===== config.mk =====
export PLATFORM = asap7
export DESIGN_NAME = vga_scan_engine_flat
export DESIGN_NICKNAME = d
export VERILOG_FILES = /design/src/rtl/vga_scan_engine_if.sv /design/src/rtl/vga_scan_engine.sv /design/src/flat_wrapper.sv
export SDC_FILE = /design/constraint.sdc
export NUM_CORES = 1
export LEC_CHECK = 0
export ABC_CLOCK_PERIOD_IN_PS = 650
export BUFFER_PORTS_ARGS = -buffer_cell BUFx2_ASAP7_75t_R
export CORE_AREA = 2 2 12 12.2
export CORNER = BC
export DETAILED_ROUTE_END_ITERATION = 12
export DIE_AREA = 0 0 14 14.2
export PLACE_DENSITY = 0.77
export SLEW_MARGIN = 20
export SYNTH_ARGS = -nofsm -noshare
export SYNTH_HDL_FRONTEND = slang
export SYNTH_SLANG_ARGS = --single-unit

===== constraint.sdc =====
# times in ps, capacitances in fF
create_clock -name clk -period 650 [get_ports clk]
set_input_delay 130 -clock clk [delete_from_list [all_inputs] [get_ports clk]]
set_output_delay 130 -clock clk [all_outputs]
set_load 2 [all_outputs]

===== src/rtl/vga_scan_engine_if.sv =====
// Display-path bundle: frame-buffer read port plus the video pins.
// The engine drives it through the master modport, a frame buffer/monitor uses the slave side.
interface vga_scan_engine_if #(
    parameter int COLOR_W = 4,
    parameter int ROW_W   = 8,
    parameter int COL_W   = 9
);
    logic [3*COLOR_W-1:0] ram_pixel;
    logic [ROW_W-1:0]     row_read;
    logic [COL_W-1:0]     col_read;
    logic                 vga_hs;
    logic                 vga_vs;
    logic [COLOR_W-1:0]   vga_r;
    logic [COLOR_W-1:0]   vga_g;
    logic [COLOR_W-1:0]   vga_b;
    logic                 h_active;
    logic                 v_active;
    logic                 line_start;
    logic                 frame_start;

    modport master (
        input  ram_pixel,
        output row_read, col_read,
        output vga_hs, vga_vs, vga_r, vga_g, vga_b,
        output h_active, v_active, line_start, frame_start
    );

    modport slave (
        output ram_pixel,
        input  row_read, col_read,
        input  vga_hs, vga_vs, vga_r, vga_g, vga_b,
        input  h_active, v_active, line_start, frame_start
    );
endinterface


===== src/rtl/vga_scan_engine.sv =====
// VGA scan engine: pixel/line counters, window addressing into the frame buffer,
// and a two-stage pipeline that keeps syncs, active flags and colour aligned.
module vga_scan_engine #(
    parameter int                   CLK_DIV  = 4,
    parameter int                   H_ACTIVE = 640,
    parameter int                   H_FP     = 16,
    parameter int                   H_SYNC   = 96,
    parameter int                   H_BP     = 48,
    parameter int                   V_ACTIVE = 480,
    parameter int                   V_FP     = 10,
    parameter int                   V_SYNC   = 2,
    parameter int                   V_BP     = 29,
    parameter logic                 HS_POL   = 1'b0,
    parameter logic                 VS_POL   = 1'b0,
    parameter int                   IMG_W    = 320,
    parameter int                   IMG_H    = 240,
    parameter int                   IMG_X    = 0,
    parameter int                   IMG_Y    = 0,
    parameter int                   SCALE    = 1,
    parameter int                   COLOR_W  = 4,
    parameter logic [3*COLOR_W-1:0] BORDER   = '0,
    parameter int                   ROW_W    = 8,
    parameter int                   COL_W    = 9
) (
    input  logic                  clk,
    input  logic                  rst,
    input  logic                  enable,
    vga_scan_engine_if.master     bus
);

    localparam int H_TOTAL_I = H_ACTIVE + H_FP + H_SYNC + H_BP;
    localparam int V_TOTAL_I = V_ACTIVE + V_FP + V_SYNC + V_BP;
    localparam int HC_W      = $clog2(H_TOTAL_I);
    localparam int VC_W      = $clog2(V_TOTAL_I);
    localparam int DIV_W     = $clog2(CLK_DIV);
    localparam int PIX_W     = 3 * COLOR_W;

    localparam logic [31:0] H_TOTAL    = H_TOTAL_I;
    localparam logic [31:0] V_TOTAL    = V_TOTAL_I;
    localparam logic [31:0] H_ACT_END  = H_ACTIVE;
    localparam logic [31:0] V_ACT_END  = V_ACTIVE;
    localparam logic [31:0] H_SYNC_BEG = H_ACTIVE + H_FP;
    localparam logic [31:0] V_SYNC_BEG = V_ACTIVE + V_FP;
    localparam logic [31:0] H_SYNC_LEN = H_SYNC;
    localparam logic [31:0] V_SYNC_LEN = V_SYNC;
    localparam logic [31:0] WIN_X0     = IMG_X;
    localparam logic [31:0] WIN_Y0     = IMG_Y;
    localparam logic [31:0] WIN_W      = IMG_W * SCALE;
    localparam logic [31:0] WIN_H      = IMG_H * SCALE;

    logic [DIV_W-1:0] div_q, div_d;
    logic [HC_W-1:0]  hc_q, hc_d;
    logic [VC_W-1:0]  vc_q, vc_d;
    logic             pix_en;

    logic [31:0]      hc_x, vc_x, dx, dy;
    logic             win, h_act, v_act, h_sync, v_sync;

    logic [ROW_W-1:0] row_q, row_d;
    logic [COL_W-1:0] col_q, col_d;
    logic             a_win_q, a_win_d;
    logic             a_hact_q, a_hact_d;
    logic             a_vact_q, a_vact_d;
    logic             a_hsync_q, a_hsync_d;
    logic             a_vsync_q, a_vsync_d;
    logic             a_hzero_q, a_hzero_d;
    logic             a_vzero_q, a_vzero_d;

    logic             hs_q, hs_d;
    logic             vs_q, vs_d;
    logic             hact_q, hact_d;
    logic             vact_q, vact_d;
    logic [PIX_W-1:0] rgb_q, rgb_d;
    logic             line_q, line_d;
    logic             frame_q, frame_d;

    assign pix_en = enable && (div_q == DIV_W'(CLK_DIV - 1));

    always_comb begin
        div_d = div_q;
        hc_d  = hc_q;
        vc_d  = vc_q;
        if (!enable) begin
            div_d = '0;
            hc_d  = '0;
            vc_d  = '0;
        end else begin
            div_d = pix_en ? '0 : div_q + DIV_W'(1);
            if (pix_en) begin
                if (hc_q == HC_W'(H_TOTAL - 1)) begin
                    hc_d = '0;
                    vc_d = (vc_q == VC_W'(V_TOTAL - 1)) ? '0 : vc_q + VC_W'(1);
                end else begin
                    hc_d = hc_q + HC_W'(1);
                end
            end
        end
    end

    // Offsets wrap to huge values left of / above the origin, so one unsigned compare bounds each range.
    always_comb begin
        hc_x   = 32'(hc_q);
        vc_x   = 32'(vc_q);
        dx     = hc_x - WIN_X0;
        dy     = vc_x - WIN_Y0;
        h_act  = hc_x < H_ACT_END;
        v_act  = vc_x < V_ACT_END;
        h_sync = (hc_x - H_SYNC_BEG) < H_SYNC_LEN;
        v_sync = (vc_x - V_SYNC_BEG) < V_SYNC_LEN;
        win    = (dx < WIN_W) && (dy < WIN_H);
    end

    always_comb begin
        row_d     = row_q;
        col_d     = col_q;
        a_win_d   = a_win_q;
        a_hact_d  = a_hact_q;
        a_vact_d  = a_vact_q;
        a_hsync_d = a_hsync_q;
        a_vsync_d = a_vsync_q;
        a_hzero_d = a_hzero_q;
        a_vzero_d = a_vzero_q;
        if (!enable) begin
            row_d     = '0;
            col_d     = '0;
            a_win_d   = 1'b0;
            a_hact_d  = 1'b0;
            a_vact_d  = 1'b0;
            a_hsync_d = 1'b0;
            a_vsync_d = 1'b0;
            a_hzero_d = 1'b0;
            a_vzero_d = 1'b0;
        end else if (pix_en) begin
            a_win_d   = win;
            a_hact_d  = h_act;
            a_vact_d  = v_act;
            a_hsync_d = h_sync;
            a_vsync_d = v_sync;
            a_hzero_d = (hc_q == '0);
            a_vzero_d = (vc_q == '0);
            if (win) begin
                col_d = COL_W'(dx >> (SCALE - 1));
                row_d = ROW_W'(dy >> (SCALE - 1));
            end
        end
    end

    // Strobes are only high in the single clk after the stage-B load that shows column 0.
    always_comb begin
        hs_d    = hs_q;
        vs_d    = vs_q;
        hact_d  = hact_q;
        vact_d  = vact_q;
        rgb_d   = rgb_q;
        line_d  = 1'b0;
        frame_d = 1'b0;
        if (!enable) begin
            hs_d   = ~HS_POL;
            vs_d   = ~VS_POL;
            hact_d = 1'b0;
            vact_d = 1'b0;
            rgb_d  = '0;
        end else if (pix_en) begin
            hs_d    = a_hsync_q ? HS_POL : ~HS_POL;
            vs_d    = a_vsync_q ? VS_POL : ~VS_POL;
            hact_d  = a_hact_q;
            vact_d  = a_vact_q;
            rgb_d   = '0;
            if (a_hact_q && a_vact_q) begin
                rgb_d = a_win_q ? bus.ram_pixel : BORDER;
            end
            line_d  = a_hzero_q;
            frame_d = a_hzero_q && a_vzero_q;
        end
    end

    always_ff @(posedge clk or posedge rst) begin
        if (rst) begin
            div_q     <= '0;
            hc_q      <= '0;
            vc_q      <= '0;
            row_q     <= '0;
            col_q     <= '0;
            a_win_q   <= 1'b0;
            a_hact_q  <= 1'b0;
            a_vact_q  <= 1'b0;
            a_hsync_q <= 1'b0;
            a_vsync_q <= 1'b0;
            a_hzero_q <= 1'b0;
            a_vzero_q <= 1'b0;
            hs_q      <= ~HS_POL;
            vs_q      <= ~VS_POL;
            hact_q    <= 1'b0;
            vact_q    <= 1'b0;
            rgb_q     <= '0;
            line_q    <= 1'b0;
            frame_q   <= 1'b0;
        end else begin
            div_q     <= div_d;
            hc_q      <= hc_d;
            vc_q      <= vc_d;
            row_q     <= row_d;
            col_q     <= col_d;
            a_win_q   <= a_win_d;
            a_hact_q  <= a_hact_d;
            a_vact_q  <= a_vact_d;
            a_hsync_q <= a_hsync_d;
            a_vsync_q <= a_vsync_d;
            a_hzero_q <= a_hzero_d;
            a_vzero_q <= a_vzero_d;
            hs_q      <= hs_d;
            vs_q      <= vs_d;
            hact_q    <= hact_d;
            vact_q    <= vact_d;
            rgb_q     <= rgb_d;
            line_q    <= line_d;
            frame_q   <= frame_d;
        end
    end

    assign bus.row_read    = row_q;
    assign bus.col_read    = col_q;
    assign bus.vga_hs      = hs_q;
    assign bus.vga_vs      = vs_q;
    assign bus.vga_r       = rgb_q[3*COLOR_W-1:2*COLOR_W];
    assign bus.vga_g       = rgb_q[2*COLOR_W-1:COLOR_W];
    assign bus.vga_b       = rgb_q[COLOR_W-1:0];
    assign bus.h_active    = hact_q;
    assign bus.v_active    = vact_q;
    assign bus.line_start  = line_q;
    assign bus.frame_start = frame_q;

endmodule


===== src/flat_wrapper.sv =====
// flat-port wrapper written by rule: the top's interface ports become plain ports
module vga_scan_engine_flat 
#(
    parameter int                   CLK_DIV  = 4,
    parameter int                   H_ACTIVE = 640,
    parameter int                   H_FP     = 16,
    parameter int                   H_SYNC   = 96,
    parameter int                   H_BP     = 48,
    parameter int                   V_ACTIVE = 480,
    parameter int                   V_FP     = 10,
    parameter int                   V_SYNC   = 2,
    parameter int                   V_BP     = 29,
    parameter logic                 HS_POL   = 1'b0,
    parameter logic                 VS_POL   = 1'b0,
    parameter int                   IMG_W    = 320,
    parameter int                   IMG_H    = 240,
    parameter int                   IMG_X    = 0,
    parameter int                   IMG_Y    = 0,
    parameter int                   SCALE    = 1,
    parameter int                   COLOR_W  = 4,
    parameter logic [3*COLOR_W-1:0] BORDER   = '0,
    parameter int                   ROW_W    = 8,
    parameter int                   COL_W    = 9
)
  (clk, rst, enable, bus_ram_pixel, bus_row_read, bus_col_read, bus_vga_hs, bus_vga_vs, bus_vga_r, bus_vga_g, bus_vga_b, bus_h_active, bus_v_active, bus_line_start, bus_frame_start);
  vga_scan_engine_if #(.COLOR_W(COLOR_W), .ROW_W(ROW_W), .COL_W(COL_W)) bus_i ();
  input  logic clk;
  input  logic rst;
  input  logic enable;
  input wire logic [$bits(bus_i.ram_pixel)-1:0] bus_ram_pixel;
  output wire logic [$bits(bus_i.row_read)-1:0] bus_row_read;
  output wire logic [$bits(bus_i.col_read)-1:0] bus_col_read;
  output wire logic [$bits(bus_i.vga_hs)-1:0] bus_vga_hs;
  output wire logic [$bits(bus_i.vga_vs)-1:0] bus_vga_vs;
  output wire logic [$bits(bus_i.vga_r)-1:0] bus_vga_r;
  output wire logic [$bits(bus_i.vga_g)-1:0] bus_vga_g;
  output wire logic [$bits(bus_i.vga_b)-1:0] bus_vga_b;
  output wire logic [$bits(bus_i.h_active)-1:0] bus_h_active;
  output wire logic [$bits(bus_i.v_active)-1:0] bus_v_active;
  output wire logic [$bits(bus_i.line_start)-1:0] bus_line_start;
  output wire logic [$bits(bus_i.frame_start)-1:0] bus_frame_start;
  assign bus_i.ram_pixel = bus_ram_pixel;
  assign bus_row_read = bus_i.row_read;
  assign bus_col_read = bus_i.col_read;
  assign bus_vga_hs = bus_i.vga_hs;
  assign bus_vga_vs = bus_i.vga_vs;
  assign bus_vga_r = bus_i.vga_r;
  assign bus_vga_g = bus_i.vga_g;
  assign bus_vga_b = bus_i.vga_b;
  assign bus_h_active = bus_i.h_active;
  assign bus_v_active = bus_i.v_active;
  assign bus_line_start = bus_i.line_start;
  assign bus_frame_start = bus_i.frame_start;
  vga_scan_engine #(.CLK_DIV(CLK_DIV), .H_ACTIVE(H_ACTIVE), .H_FP(H_FP), .H_SYNC(H_SYNC), .H_BP(H_BP), .V_ACTIVE(V_ACTIVE), .V_FP(V_FP), .V_SYNC(V_SYNC), .V_BP(V_BP), .HS_POL(HS_POL), .VS_POL(VS_POL), .IMG_W(IMG_W), .IMG_H(IMG_H), .IMG_X(IMG_X), .IMG_Y(IMG_Y), .SCALE(SCALE), .COLOR_W(COLOR_W), .BORDER(BORDER), .ROW_W(ROW_W), .COL_W(COL_W)) u_core (.clk(clk), .rst(rst), .enable(enable), .bus(bus_i));
endmodule

==> flow_metrics.py <==
metrics = {
    "layout": {
        "area.growth.synth_to_final_pct": 19.4,
        "num-fill-cells": 482,
        "fin_nets": 400,
        "diodes": 0,
        "drive_above_1_share_pct": 25.7,
    },
    "sta": {
        "skew_ps": 4.05,
        "hold_violations": 0,
        "period_minus_slack_ps": 301,
        "tns_ps": 0,
        "tightest_slew_ps": 227,
        "rsz0062_at_grt": "no",
        "fmax_mhz": 3320,
        "setup_viol": 0,
        "slew_violations": 0,
        "slew_headroom_pct": 29.0,
        "timing.hold.ws_ps": 38.6,
        "period_share_pct": 46.3,
    },
    "run_status": {
        "status": "complete, no violations",
    },
    "power": {
        "p_comb_share_pct": 9.9,
        "clockPowerShare_pct": 49.7,
        "power_density_nw_per_um2": 4200,
        "p_switching_uw": 68.3,
        "leakage_nw": 22.6,
        "internal-power_uw": 152,
        "seq_power_share_pct": 40.4,
        "vdd_ir_drop_max_v": 0.00177,
        "swShare_pct": 31.0,
    },
    "die": {
        "dieArea_sq_um": 199,
        "rows": 37,
        "start_util_pct": 44.2,
        "io_pins": 50,
        "die_x_um": 14,
        "coreArea_sq_um": 99.3,
        "die_y_um": 14.2,
    },
    "synth": {
        "synth_area_sq_um": 43.9,
        "synth-seq-area-share_pct": 55.3,
        "synth.distinct_cells": 29,
        "synthTopCellsByCount": "64 x DFFASRHQNx1, 55 x INVx1, 17 x AO32x1, 17 x OAI22x1, 14 x BUFx2",
        "yosysWarnings": 1,
        "synthFlopType": "DFFASRHQNx1",
        "synth_most_common_cell": "DFFASRHQNx1",
        "yosys.area.top_type": "DFFASRHQNx1",
        "ys_ff_latch": 64,
        "yosys-top-cells-area": "DFFASRHQNx1 55%, OAI22x1 5.6%, INVx1 5.5%, AO32x1 4.5%, AND3x1 2.6%",
        "async_reset_ff_share_pct": 100,
        "synth_top_area_share_pct": 55.3,
        "synthCells": 282,
        "postSynthAreaPerCell_sq_um": 0.156,
    },
    "placement": {
        "port_buffers": 49,
        "dp_hpwl_um": 592,
        "place_congestion": 0.571,
    },
    "global_route": {
        "grt_pass1_vias": 2669,
        "overflow": 0,
        "grt_max_degree": 65,
        "grt_use_total_pct": 5.10,
        "grt_pass1_wl_um": 1340,
    },
    "clock_network": {
        "clkSlewWorstSetupHoldPaths_ps": 21,
        "clk_latency_ps": 45,
        "cts_root_buf": "BUFx2",
        "htreeDepth": 3,
        "cts_tree": "done",
        "cts_setup_buffers": 0,
        "hold_buffers": 0,
        "cts.sinks": 64,
        "numCtsBuffers": 9,
        "cts_resized": 0,
        "clock_path_buffers": 2,
    },
    "drt": {
        "routed-via-count": 2948,
        "via_per_inst": 6.37,
        "wl_um": 830,
        "drt_first_iter_violations": 128,
        "m3_length_um": 411,
        "dr_wl_m4_um": 65,
        "m2Wirelength_um": 311,
        "wire_per_inst_um": 1.79,
        "drc": 0,
        "firstDrtPassIters": 4,
        "ant_nets": 0,
    },
    "worst_setup_path": {
        "crit_path_end_kind": "flop",
        "startpoint_type": "primary input",
        "path_class": "in2reg",
        "cp.arrival_ps": 332,
        "critPathMaxFanout": 40,
        "required_ps": 681,
    },
    "hold_path": {
        "hp-class": "reg2reg",
    },
    "run": {
        "maxCapViolCount": 0,
    },
}
## cell type report
class / instances / area, sq um / share of cell area, %
sequential: 64 / 24.3 / 46.3
multi-input combinational: 142 / 15.5 / 29.6
timing repair buffer: 49 / 3.57 / 6.82
tie: 64 / 2.80 / 5.34
inverter: 55 / 2.42 / 4.62
tap: 74 / 2.16 / 4.12
clock buffer: 14 / 1.60 / 3.06
clock inverter: 1 / 0.0729 / 0.139
## path summary, 6_finish.rpt
kind / endpoint / slack [ps] / depth (start not counted) / from
max: u_core.hc_q[9] / 349 / 6 / enable
min: u_core.bus.row_read[4] / 39 / 1 / u_core.bus.row_read[4]
max reg2reg: u_core.vc_q[7] / 410 / 5 / u_core.div_q[0]
min reg2reg: u_core.bus.row_read[4] / 39 / 1 / u_core.bus.row_read[4]
max in group asynchronous: u_core.bus.vga_hs / 438 / 2 / rst
min in group asynchronous: u_core.rgb_q[6] / 125 / 2 / rst
## stage by stage
step                      instance area (sq um)  std cells  setup WS [ps]  power (mW)  util (%)
after floorplan                            46.6        345            350       0.111         -
after global placement                     50.7        448            307       0.113      51.1
after detailed placement                   50.7        448            305       0.113      51.1
after CTS                                  52.4        463            351       0.221      52.8
after global routing                       52.4        463            350       0.229      52.8
final                                      52.4        463            349       0.220      52.8
## power by group through the flow
stage | clock network (mW) | registers [mW] | logic (mW)
floorplan | 0 | 0.0903 | 0.0206
global placement | 0 | 0.0917 | 0.0214
detailed placement | 0 | 0.0917 | 0.0215
CTS | 0.111 | 0.0888 | 0.0216
global route | 0.116 | 0.0890 | 0.0231
finish | 0.109 | 0.0889 | 0.0218
## flip-flops by register name (all words and copies together), names as in the netlist, 2 cells and up
register             flops
u_core.bus.row_read      8
u_core.rgb_q            12
u_core.hc_q             10
u_core.vc_q             10
u_core.div_q             2
u_core.bus.col_read      9
## per-layer routing
layer / vias to the layer above / part of all wire [%] / global-route usage, %
M7: - / 0 / 0
M3: 186 / 50 / 10.0
M4: 43 / 7.8 / 1.41
M5: 0 / 5.2 / 2.16
M1: 1093 / - / -
M2: 1626 / 37 / 11.4
M6: 0 / 0 / 0
## cells in the final DEF (no fill, tap or decap), types with 2 or more instances in the layout
cell / Yosys / routed
DFFASRHQNx1: 64 / 64
TIEHIx1: 1 / 64
BUFx2: 14 / 59
INVx1: 55 / 54
OAI22x1: 17 / 17
AO32x1: 17 / 17
AND3x1: 13 / 13
NAND2x1: 11 / 11
AND2x2: 10 / 10
OAI21x1: 9 / 9
OR4x1: 8 / 8
OR3x1: 7 / 7
AO21x1: 7 / 7
OA21x2: 6 / 6
AND4x1: 6 / 6
OR2x2: 5 / 5
XOR2x2: 5 / 5
OR5x1: 4 / 4
NOR2x1: 4 / 4
OA211x2: 4 / 4
BUFx12: 0 / 3
OR3x4: 2 / 2
XNOR2x1: 2 / 2
## kinds of logic after synthesis
logic type / Yosys count / share of synthesized area [%]
buffers and inverters: 75 / 9.27
and+or+nand+nor: 73 / 15.7
DFF: 64 / 55.3
AOI/OAI and AO/OA: 61 / 16.7
xor gates and xnor gates: 8 / 2.99
other: 1 / 0.0997
## critical path, cell delays in order
cell	delay (ps)
BUFx2	40
OA21x2	33
OR5x1	48
OR4x1	34
XOR2x2	26
AND2x2	14
No activity file was read; power rests on OpenSTA's default activity.
